<file path="src/rtl/btn_speed_pkg.sv">
// Shared types for the button-driven blink speed selector.
// Speed states and counter widths used by the tick and debounce logic.
package btn_speed_pkg;

  localparam int SPEED_W = 2;
  localparam int CNT_W   = 32;

  typedef enum logic [SPEED_W-1:0] {
    S0 = 2'd0,
    S1 = 2'd1,
    S2 = 2'd2,
    S3 = 2'd3
  } speed_e;

  function automatic speed_e next_speed(
    input speed_e s
  );
    speed_e n;
    n = S0;
    unique case (s)
      S0: n = S1;
      S1: n = S2;
      S2: n = S3;
      S3: n = S0;
    endcase
    return n;
  endfunction

endpackage

</file>
<file path="src/rtl/debounce.sv">
// Two-flop synchroniser plus counting debouncer for a bouncy input.
// rise_pulse marks the first cycle after the debounced level goes high.
module debounce
  import btn_speed_pkg::*;
#(
  parameter logic [31:0] CYCLES = 32'd500000
) (
  input  logic CLK,
  input  logic RST_N,
  input  logic din,
  output logic dout,
  output logic rise_pulse
);

  logic             s1;
  logic             s2;
  logic             dout_q;
  logic [CNT_W-1:0] db_cnt;

  always_ff @(posedge CLK or negedge RST_N) begin
    if (!RST_N) begin
      s1     <= 1'b0;
      s2     <= 1'b0;
      dout   <= 1'b0;
      dout_q <= 1'b0;
      db_cnt <= '0;
    end else begin
      s1     <= din;
      s2     <= s1;
      dout_q <= dout;
      if (s2 == dout) begin
        db_cnt <= '0;
      end else if (db_cnt == CYCLES - 32'd1) begin
        dout   <= ~dout;
        db_cnt <= '0;
      end else begin
        db_cnt <= db_cnt + 32'd1;
      end
    end
  end

  assign rise_pulse = dout & ~dout_q;

endmodule

</file>
<file path="src/rtl/btn_speed_tick.sv">
// Debounced button steps through four blink speeds; emits a one-cycle
// tick every period+1 cycles at the selected speed.
module btn_speed_tick
  import btn_speed_pkg::*;
#(
  parameter logic [31:0] DEBOUNCE_CYCLES = 32'd500000,
  parameter logic [31:0] PERIOD0         = 32'd16499999,
  parameter logic [31:0] PERIOD1         = 32'd6499999,
  parameter logic [31:0] PERIOD2         = 32'd3499999,
  parameter logic [31:0] PERIOD3         = 32'd1499999
) (
  input  logic        CLK,
  input  logic        RST_N,
  input  logic        btn,
  output logic        tick,
  output logic        btn_pressed,
  output logic [1:0]  speed_sel,
  output logic [31:0] period
);

  speed_e           state;
  logic [CNT_W-1:0] cnt;
  logic             db_level;
  logic             db_rise;
  logic             adv;

  debounce #(
    .CYCLES(DEBOUNCE_CYCLES)
  ) u_db (
    .CLK       (CLK),
    .RST_N     (RST_N),
    .din       (btn),
    .dout      (db_level),
    .rise_pulse(db_rise)
  );

  assign adv       = db_rise & db_level;
  assign speed_sel = state;

  always_comb begin
    period = PERIOD0;
    unique case (1'b1)
      (state == S0): period = PERIOD0;
      (state == S1): period = PERIOD1;
      (state == S2): period = PERIOD2;
      (state == S3): period = PERIOD3;
    endcase
  end

  // A speed change restarts the count and drops any tick due that cycle.
  always_ff @(posedge CLK or negedge RST_N) begin
    if (!RST_N) begin
      state       <= S0;
      btn_pressed <= 1'b0;
      tick        <= 1'b0;
      cnt         <= '0;
    end else if (adv) begin
      state       <= next_speed(state);
      btn_pressed <= 1'b1;
      tick        <= 1'b0;
      cnt         <= '0;
    end else begin
      btn_pressed <= 1'b0;
      if (cnt == period) begin
        cnt  <= '0;
        tick <= 1'b1;
      end else begin
        cnt  <= cnt + 32'd1;
        tick <= 1'b0;
      end
    end
  end

endmodule

</file>
<file path="config.mk">
export PLATFORM = asap7
export DESIGN_NAME = btn_speed_tick
export DESIGN_NICKNAME = d
export VERILOG_FILES = /design/src/rtl/btn_speed_pkg.sv /design/src/rtl/debounce.sv /design/src/rtl/btn_speed_tick.sv
export SDC_FILE = /design/constraint.sdc
export NUM_CORES = 1
export LEC_CHECK = 0
export BUFFER_PORTS_ARGS = -buffer_cell BUFx4_ASAP7_75t_R
export CORE_ASPECT_RATIO = 0.7
export CORE_MARGIN = 1.2
export CORE_UTILIZATION = 26
export CORNER = TC
export CTS_CLUSTER_SIZE = 20
export DETAILED_ROUTE_END_ITERATION = 10
export SLEW_MARGIN = 5
export SYNTH_ARGS = -nofsm -noshare
export SYNTH_HDL_FRONTEND = slang
export SYNTH_SLANG_ARGS = --single-unit
</file>
<file path="constraint.sdc">
# times in ps, capacitances in fF
create_clock -name CLK -period 470 [get_ports CLK]
set_input_delay 47 -clock CLK [delete_from_list [all_inputs] [get_ports CLK]]
set_output_delay 47 -clock CLK [all_outputs]
set_load 0.5 [all_outputs]
</file>
==> key figures, run 1 <==
Status
  • Status: finished clean

Die
  • Starting density of the core: 0.264
  • Die Width: 20 microns
  • IO Count: 39
  • Core Region: 213 sq um
  • # rows: 45
  • Die area: 294 sq um
  • Chip height: 14.7 microns

Hold path
  • Hold Crit Class: in -> async

Place
  • Detailed Place HPWL: 761 microns
  • PortBufs: 23
  • Gpl congestion: 0.524
  • Place WS: 78.3 ps

Power and ir drop
  • Total power: 0.229 mW
  • Pint: 0.153 mW
  • Sw Ratio: 0.335
  • Combinational Power Share: 0.053
  • P_sw: 0.0768 mW
  • P per Cell Area: 3580 nW/um^2
  • Reg power frac: 0.451
  • Lkg Pwr: 46.9 nW
  • Peak VDD IR: 1000 uV
  • Clock power frac: 0.495

Timing
  • Max_slew headroom: 0.382
  • Final min period: 395 ps
  • Hold_ws: 6.19 ps
  • Fin Clk Skew: 5.17 ps
  • Unrepaired setup endpoints after global routing: no
  • Final worst slack: 75.3 ps
  • Final hold vios: 0
  • Worst-margin pin slew: 198 ps
  • Fmax: 2530 MHz
  • Setup violators final: 0
  • Setup TNS: 0 ps
  • Slew Viols, Final: 0
  • Period Utilization, post-route: 0.840

Critical path
  • Crit path kind: reg -> reg
  • Worst path required time: 519 ps
  • Critical path's largest stage delay: 78 ps
  • Crit. End Element: flip-flop
  • Top delay family on crit path: simple AND/OR/NAND/NOR gates
  • CP Launch Type: flip-flop
  • Crit path buffers/inverters: 0
  • Critical path's slowest cell: DFFASRHQNx1
  • Crit-path max FO: 9
  • CP cell instances: OR5x1, OR4x1, OR4x1, OR5x1, XOR2x2, AND2x4
  • Data arrival time of the worst path: 443 ps

Layout
  • Area growth, synth to finish: 13.7%
  • Final net count: 476
  • Ant diodes: 0
  • Share of cells above drive strength 1: 0.201

Synth
  • Synthesized flop and latch total: 72
  • Post-synthesis adder-cell area fraction: 0
  • Syn Inst Count: 387
  • Largest family of logic cells by synthesized area: simple AND/OR/NAND/NOR gates
  • Avg Cell Area, Syn: 0.146 sq um
  • Post-Synthesis Cell Area: 56.4 sq um
  • Simple logic cell fraction of the synthesized area: 0.329
  • Asr flop ratio synth: 1.00
  • Synth Flop Type: DFFASRHQNx1
  • Synth warnings: 1
  • Post-synthesis xor/xnor area fraction: 0.0486
  • Compound-Gate Fraction of Synth Area: 0.0626
  • Unique masters post-synth: 32
  • Register area share after synthesis: 0.484

Clock tree
  • CTS Buf Count: 9
  • CTS tree: built
  • Clk Latency, worst-skew pair: 65 ps
  • Root Driver: BUFx4
  • Clk sink count: 72
  • Clock transition at path regs: 24 ps
  • H-tree levels: 3
  • Clock tree buffer depth: 2

Job
  • Max-Cap Viols: 0

Drt
  • Detailed-route DRC error count: 0
  • Vias: 3,800
  • 1st-iter DRT viols: 78
  • WL final: 1050 microns
  • Drt wl/cell: 1.85 microns
  • DR vias/cell: 6.69
  • Routed Antenna Nets: 0
  • Drt first pass iters: 4

GRT
  • Gr ovfl total: 0
  • Vias in the first global route: 3,518
  • Pin count of the biggest net entering global routing: 73
  • First-pass GRT wire length: 1700 microns
  • GRT Util Overall: 0.0442
## placed cells by master (no fill, tap or decap), drive strengths merged
cell type / Yosys / layout
OA21: 4 / 4
OAI21: 13 / 13
NOR2: 4 / 4
AO32: 1 / 1
AO21: 3 / 3
AND4: 15 / 15
BUF: 39 / 40
AND2: 8 / 8
TIELO: 1 / 10
DFFASRHQN: 72 / 72
XNOR2: 7 / 7
OA211: 2 / 2
AOI21: 6 / 6
AND5: 6 / 6
AND3: 43 / 43
NAND2: 40 / 40
OR5: 9 / 9
OA22: 1 / 1
INV: 26 / 31
OR4: 22 / 22
XOR2: 10 / 10
OR3: 38 / 38
TIEHI: 1 / 77
OA33: 1 / 1
OR2: 15 / 15
## state kept, by name (all words and copies together), names as in the netlist
| register | flops |
|---|---|
| u_db.dout | 1 |
| btn_pressed | 1 |
| u_db.s2 | 1 |
| u_db.s1 | 1 |
| cnt | 32 |
| u_db.db_cnt | 32 |
| u_db.dout_q | 1 |
| tick | 1 |
| speed_sel | 2 |
## Yosys cell counts, types with 3 or more instances
library cell | number | area (sq um)
OR5x1 | 9 | 1.05
OAI21x1 | 13 | 1.52
AND3x1 | 42 | 3.67
AND4x1 | 15 | 1.53
NAND2x1 | 40 | 3.50
XNOR2x2 | 6 | 0.962
OR4x1 | 22 | 2.25
XOR2x2 | 10 | 1.60
AND5x1 | 6 | 0.700
NOR2x1 | 4 | 0.350
DFFASRHQNx1 | 72 | 27.3
INVx1 | 24 | 1.05
OR3x1 | 37 | 3.24
AOI21x1 | 6 | 0.700
AO21x1 | 3 | 0.262
BUFx2 | 36 | 2.62
OR2x2 | 15 | 1.31
OA21x2 | 4 | 0.408
AND2x2 | 7 | 0.612
## layout make-up
cell class / instances / area (sq um)
fill: 967 / 149
sequential: 72 / 27.3
multi-input combinational: 248 / 24.8
tie: 87 / 3.81
timing repair buffer: 29 / 2.84
tap: 90 / 2.62
clock buffer: 11 / 1.17
inverter: 26 / 1.17
clock inverter: 5 / 0.379
## routing by layer
layer | vias up | wire (microns) | track usage | share of wire
M1 | 1420 | - | - | -
M2 | 2129 | 443 | 0.105 | 0.42
M3 | 211 | 477 | 0.0810 | 0.45
M4 | 38 | 93 | 0.0164 | 0.088
M5 | 2 | 33 | 0.0137 | 0.031
M6 | 0 | 3 | 0 | 0.0029
M7 | - | 0 | 0 | 0
## worst reg2reg max path: stages (launching register included)
cell and delay, ps:
DFFASRHQNx1 78, OR5x1 75, OR4x1 49, OR4x1 63, OR5x1 59, XOR2x2 38, AND2x4 18
## power by group through the flow
stage	logic, mW	clock network (mW)	registers, mW
floorplan	0.00966	0	0.107
global placement	0.0117	0	0.107
detailed placement	0.0118	0	0.107
CTS	0.0119	0.116	0.104
global route	0.0134	0.121	0.104
finish	0.0123	0.114	0.104
## timing repair
| item | in CTS | in global routing |
|---|---|---|
| resized for setup | 0 | 0 |
| hold buffers | 1 | 1 |
| setup buffers | 0 | 0 |
| endpoints found under the hold margin | 1 | 1 |
## final timing paths
kind | from | to | slack [ps] | depth (start not counted)
max | cnt[0]$_DFF_PN0_ | cnt[31]$_DFF_PN0_ | 75 | 6
min | RST_N | speed_sel[0]$_DFFE_PN0P_ | 6 | 1
max reg2reg | cnt[0]$_DFF_PN0_ | cnt[31]$_DFF_PN0_ | 75 | 6
min reg2reg | u_db.s1$_DFF_PN0_ | u_db.s2$_DFF_PN0_ | 48 | 1
max in group asynchronous | RST_N | cnt[21]$_DFF_PN0_ | 403 | 1
min in group CLK | btn | u_db.s1$_DFF_PN0_ | 22 | 3
## cell families after synthesis
group | Yosys count
and+or+nand+nor | 200
AOI/OAI and AO/OA | 31
buffers and inverters | 65
other | 2
xor gates and xnor gates | 17
DFF | 72
## per-stage QoR
| stage | area (sq um) | instances | utilization |
|---|---|---|---|
| 6_report | 64.1 | 568 | 0.301 |
| 4_1_cts | 64.0 | 567 | 0.300 |
| 3_5_place_dp | 62.4 | 550 | 0.293 |
| 5_1_grt | 64.1 | 568 | 0.301 |
| 2_1_floorplan | 60.1 | 472 | - |
| 3_3_place_gp | 62.4 | 550 | 0.293 |
(Power assumes the default switching activity.)
==> run 2, diff against run 1 <==
- clock period: 470 -> 320 ps (I/O delays scaled with it)
==> run 2 against run 1 <==
Compared with the run above: the run now ends with negative setup slack unresolved; final cell count rose by 14%; sequential power rose by 45%; hold slack improved by 0.91 ps; worst setup slack got worse by 100 ps; highest routed layer is now M5.
==> key figures, run 2 (synthesis results as in run 1) <==
Status
  • Status: finished, violations left
  • Failing checks: negative setup slack

Layout
  • Most frequent cells in the layout: 77 x TIEHIx1, 76 x BUFx3, 72 x DFFASRHQNx1
  • Final net count: 555 (+17%)
  • Commonest non-fill, non-tap cell in the layout: TIEHIx1
  • Ant diodes: 0 (unchanged)
  • Final core occ: 0.335 (+0.0347)
  • Filler Cell Count: 980 (+1.3%)
  • Post-route non-filler standard cell count: 647 (+14%)
  • Area growth, synth to finish: 26.8%
  • Share of cells above drive strength 1: 0.316 (+0.115)

Timing
  • Fin Clk Skew: 4.20 ps (-0.974 ps)
  • Setup violators final: 12 (+12)
  • Final worst slack: -24.4 ps (-99.7 ps)
  • Max_slew headroom: 0.433 (+0.0517)
  • Worst-margin pin slew: 181 ps (-16.5 ps)
  • Period Utilization, post-route: 1.08 (+0.237)
  • Final min period: 344 ps (-50.3 ps)
  • Setup TNS: -120 ps (-120 ps)
  • Fmax: 2900 MHz (+15%)
  • Final hold vios: 0 (unchanged)
  • Slew Viols, Final: 0 (unchanged)
  • Unrepaired setup endpoints after global routing: yes

Drt
  • Vias: 4,265 (+12%)
  • Drt wl/cell: 1.81 microns (-2.1%)
  • 1st-iter DRT viols: 88 (+13%)
  • Routed Antenna Nets: 0 (unchanged)
  • Detailed-route DRC error count: 0 (unchanged)
  • WL final: 1170 microns (+12%)
  • DR vias/cell: 6.59 (-1.5%)
  • Drt first pass iters: 3 (-1)

Die
  • # rows: 45 (unchanged)
  • Core Region: 213 sq um (unchanged)
  • Chip height: 14.7 microns (unchanged)
  • Die area: 294 sq um (unchanged)
  • Starting density of the core: 0.264 (unchanged)
  • Die Width: 20 microns (unchanged)
  • IO Count: 39 (unchanged)

Critical path
  • Crit path kind: reg -> reg
  • Crit-path max FO: 5 (-4)
  • Crit path buffers/inverters: 1 (+1)
  • Data arrival time of the worst path: 392 ps (-52 ps)
  • Critical path's slowest cell: DFFASRHQNx1
  • Critical path's largest stage delay: 65 ps (-13 ps)
  • CP Launch Type: flip-flop
  • Crit. End Element: flip-flop
  • CP dominant cell by count: OR4x1
  • Worst path required time: 367 ps (-152 ps)
  • Top delay family on crit path: simple AND/OR/NAND/NOR gates
  • CP cell instances: OR5x1, OR4x1, OR4x1, BUFx3, OR3x1, OAI21x1, AND3x2

Clock tree
  • Clk sink count: 72 (unchanged)
  • Clk Latency, worst-skew pair: 64 ps (about the same)
  • Clock tree buffer depth: 2 (unchanged)
  • CTS tree: built
  • Clock transition at path regs: 25 ps (about the same)
  • H-tree levels: 3 (unchanged)
  • CTS Buf Count: 9 (unchanged)
  • Root Driver: BUFx4

GRT
  • Pin count of the biggest net entering global routing: 73 (unchanged)
  • GRT Util Overall: 0.0485 (+0.00430)
  • Gr ovfl total: 0 (unchanged)
  • First-pass GRT wire length: 1860 microns (+9.3%)
  • Vias in the first global route: 3,849 (+9.4%)

Job
  • Max-Cap Viols: 0 (unchanged)

Place
  • Place WS: -19.7 ps (-98.1 ps)
  • PortBufs: 23 (unchanged)
  • Placed Cells incl. Taps: 610 (+11%)
  • Detailed Place HPWL: 851 microns (+12%)
  • Gpl congestion: 0.532 (+1.7%)

Power and ir drop
  • Peak VDD IR: 1220 uV (+22%)
  • Lkg Pwr: 64.4 nW (+37%)
  • P per Cell Area: 4840 nW/um^2 (+35%)

Hold path
  • Hold Crit Class: in -> reg
-- run 2: what timing repair did --
item                       in CTS  in global routing
gates resized for setup         0                  2
hold endpoints to repair        1                  3
pin swaps                       6                 10
hold buffers                    2                  1
setup endpoints to repair      11                 27
setup buffers                   5                 14
-- run 2: worst min-delay path, stage by stage --
cell and delay, ps:
BUFx2 15, BUFx4 24, BUFx2 18
-- run 2: path summary, 6_finish.rpt --
path	startpoint	to	slack, ps	cells after the start
worst max-delay path	cnt[0]$_DFF_PN0_	cnt[27]$_DFF_PN0_	-24	7
worst min-delay path	btn	u_db.s1$_DFF_PN0_	7	3
worst max register to register	cnt[0]$_DFF_PN0_	cnt[27]$_DFF_PN0_	-24	7
worst min register to register	u_db.s1$_DFF_PN0_	u_db.s2$_DFF_PN0_	47	1
max in group asynchronous	RST_N	btn_pressed$_DFF_PN0_	259	2
min in group asynchronous	RST_N	u_db.db_cnt[28]$_DFF_PN0_	13	2
-- run 2: metal layers --
metal / global-route usage / vias to the layer above / routed length [microns]
M7: 0 / - / 0
M5: 0.0177 / 0 / 34
M1: - / 1578 / -
M3: 0.0879 / 228 / 546
M4: 0.0104 / 38 / 93
M2: 0.121 / 2421 / 497
M6: 0 / 0 / 0
-- run 2: report_power, final --
group	switching, mW	internal, mW
clock	0.102	0.0727
sequential	0.000690	0.151
combinational	0.0161	0.00447
-- run 2: per-stage QoR --
step / instance area [sq um] / hold slack, ps / power [mW]
after global routing: 71.5 / 2.77 / 0.361
final: 71.5 / 7.11 / 0.346
after CTS: 70.1 / 0.501 / 0.350
after floorplan: 60.3 / 10.8 / 0.171
after global placement: 67.9 / 44.9 / 0.176
after detailed placement: 67.9 / 45.0 / 0.176
-- run 2: final cells by class --
class / count / area [sq um] / area share
Tap cell: 90 / 2.62 / 0.0367
Multi-Input combinational cell: 248 / 24.9 / 0.348
Clock inverter: 6 / 0.510 / 0.00714
Tie cell: 87 / 3.81 / 0.0532
Clock buffer: 10 / 1.12 / 0.0157
Sequential cell: 72 / 27.3 / 0.382
Inverter: 26 / 1.17 / 0.0163
Timing Repair Buffer: 108 / 10.1 / 0.141
==> run 3, diff against run 2 <==
- RECOVER_POWER: default -> 25
==> run 3 against run 2 <==
Compared with the run above: the flow finishes with violations (max-slew violations, negative setup slack); worst setup slack unchanged; maximum frequency unchanged; final area about the same; final cell count unchanged; critical path depth unchanged; count of clock-buffer cells in the layout unchanged; die area unchanged; routed wire length unchanged; largest cell class unchanged.
==> key figures, run 3 (synthesis results as in run 1) <==
Drt
  • Vias: 4,265 (unchanged)
  • Drt first pass iters: 3 (unchanged)
  • DR vias/cell: 6.59 (unchanged)
  • Detailed-route DRC error count: 0 (unchanged)
  • 1st-iter DRT viols: 88 (unchanged)
  • Drt wl/cell: 1.81 microns (unchanged)
  • Routed Antenna Nets: 0 (unchanged)
  • WL final: 1170 microns (unchanged)

Clock tree
  • Clk sink count: 72 (unchanged)
  • Clk Latency, worst-skew pair: 64 ps (about the same)
  • CTS Buf Count: 9 (unchanged)
  • H-tree levels: 3 (unchanged)
  • Clock tree buffer depth: 2 (unchanged)
  • Clock transition at path regs: 25 ps (about the same)
  • CTS tree: built
  • Root Driver: BUFx4

Timing
  • Max_slew headroom: -0.0110 (-0.444)
  • Setup violators final: 12 (unchanged)
  • Fin Clk Skew: 4.20 ps (unchanged)
  • Final min period: 344 ps (unchanged)
  • Fmax: 2900 MHz (unchanged)
  • Worst-margin pin slew: 324 ps (+142 ps)
  • Final hold vios: 0 (unchanged)
  • Setup TNS: -120 ps (unchanged)
  • Final worst slack: -24.4 ps (unchanged)
  • Slew Viols, Final: 29 (+29)
  • Period Utilization, post-route: 1.08 (unchanged)
  • Unrepaired setup endpoints after global routing: yes

GRT
  • Grt M4 use: 0.0104 (unchanged)
  • First-pass GRT wire length: 1860 microns (unchanged)
  • Gr ovfl total: 0 (unchanged)
  • Vias in the first global route: 3,849 (unchanged)
  • GRT Util Overall: 0.0485 (unchanged)
  • M3 usage: 0.0879 (unchanged)
  • M2 global-route usage: 0.121 (unchanged)
  • Pin count of the biggest net entering global routing: 73 (unchanged)
  • GR peak layer: M2

Die
  • Starting density of the core: 0.264 (unchanged)
  • IO Count: 39 (unchanged)
  • Chip height: 14.7 microns (unchanged)
  • Core Region: 213 sq um (unchanged)
  • # rows: 45 (unchanged)
  • Die Width: 20 microns (unchanged)
  • Die area: 294 sq um (unchanged)

Critical path
  • CP Launch Type: flip-flop
  • Crit. End Element: flip-flop
  • Crit-path max FO: 5 (unchanged)
  • Data arrival time of the worst path: 392 ps (about the same)
  • Top delay family on crit path: simple AND/OR/NAND/NOR gates
  • Critical path's largest stage delay: 65 ps (about the same)
  • Crit path kind: reg -> reg
  • CP dominant cell by count: OR4x1
  • Worst path required time: 367 ps (about the same)
  • Crit path buffers/inverters: 1 (unchanged)
  • Critical path's slowest cell: DFFASRHQNx1
  • CP cell instances: OR5x1, OR4x1, OR4x1, BUFx3, OR3x1, OAI21x1, AND3x2

Layout
  • Share of cells above drive strength 1: 0.316 (unchanged)
  • Final net count: 555 (unchanged)
  • Filler Cell Count: 981 (+0.10%)
  • Area growth, synth to finish: 26.8% (about the same)
  • Most frequent cells in the layout: 77 x TIEHIx1, 76 x BUFx3, 72 x DFFASRHQNx1
  • Final core occ: 0.335 (about the same)
  • Ant diodes: 0 (unchanged)
  • Commonest non-fill, non-tap cell in the layout: TIEHIx1

Power and ir drop
  • Peak VDD IR: 1220 uV (about the same)
  • Lkg Pwr: 64.4 nW (about the same)
  • P per Cell Area: 4840 nW/um^2 (about the same)

Status
  • Status: finished, violations left
  • Failing checks: max-slew violations, negative setup slack

Place
  • PortBufs: 23 (unchanged)
  • Detailed Place HPWL: 851 microns (unchanged)
  • Gpl congestion: 0.532 (unchanged)

Hold path
  • Hold Crit Class: in -> reg

Job
  • Max-Cap Viols: 0 (unchanged)
-- run 3: cell types whose count changed in the layout (fill, tap and decap cells not counted) --
cell and change:
BUFx2 +1, BUFx4 -1
-- run 3: what timing repair did --
action	CTS	global route
setup endpoints to repair	11	27
pin swaps	6	10
setup buffers	5	14
hold buffers	2	1
hold endpoints to repair	1	3
resized for setup	0	2
-- run 3: final cells by class --
cell class                      count  area [sq um]  share of cell area
Inverter                           26          1.17              0.0163
Timing Repair Buffer              108          10.1               0.141
Tap cell                           90          2.62              0.0367
Clock inverter                      6         0.510             0.00714
Multi-Input combinational cell    248          24.9               0.348
Tie cell                           87          3.81              0.0532
Clock buffer                       10          1.12              0.0157
Sequential cell                    72          27.3               0.382
-- run 3: worst paths after layout --
kind | startpoint | end | slack, ps | cells after the start
min | btn | u_db.s1$_DFF_PN0_ | 7 | 3
max in group asynchronous | RST_N | btn_pressed$_DFF_PN0_ | 208 | 2
min reg2reg | u_db.s1$_DFF_PN0_ | u_db.s2$_DFF_PN0_ | 47 | 1
max reg2reg | cnt[0]$_DFF_PN0_ | cnt[27]$_DFF_PN0_ | -24 | 7
max | cnt[0]$_DFF_PN0_ | cnt[27]$_DFF_PN0_ | -24 | 7
min in group asynchronous | RST_N | u_db.db_cnt[28]$_DFF_PN0_ | 50 | 2
-- run 3: where the power goes --
group | leakage [nW] | total (mW) | internal [mW] | switching, mW
Sequential | 10.4 | 0.151 | 0.151 | 0.000690
Clock | 1.97 | 0.174 | 0.0727 | 0.102
Combinational | 52.0 | 0.0205 | 0.00433 | 0.0161
Total | 64.4 | 0.346 | 0.228 | 0.118
-- run 3: worst min-delay path, stage by stage --
cell,delay (ps)
BUFx2,15
BUFx4,24
BUFx2,18
-- run 3: metrics by stage --
step / hold WS (ps) / power, mW / std cells / area, sq um / setup WS [ps]
2_1_floorplan: 10.8 / 0.171 / 472 / 60.3 / -71.5
3_3_place_gp: 44.9 / 0.176 / 610 / 67.9 / -15.7
3_5_place_dp: 45.0 / 0.176 / 610 / 67.9 / -19.7
4_1_cts: 0.501 / 0.350 / 633 / 70.1 / -20.6
5_1_grt: 2.77 / 0.361 / 647 / 71.5 / -30.0
6_report: 7.11 / 0.346 / 647 / 71.5 / -24.4
-- run 3: metal layers --
metal  share of wire  vias up  wire, microns
M1                 -     1578              -
M5             0.029        0             34
M4             0.079       38             93
M7                 0        -              0
M2              0.42     2421            497
M3              0.47      228            546
M6                 0        0              0
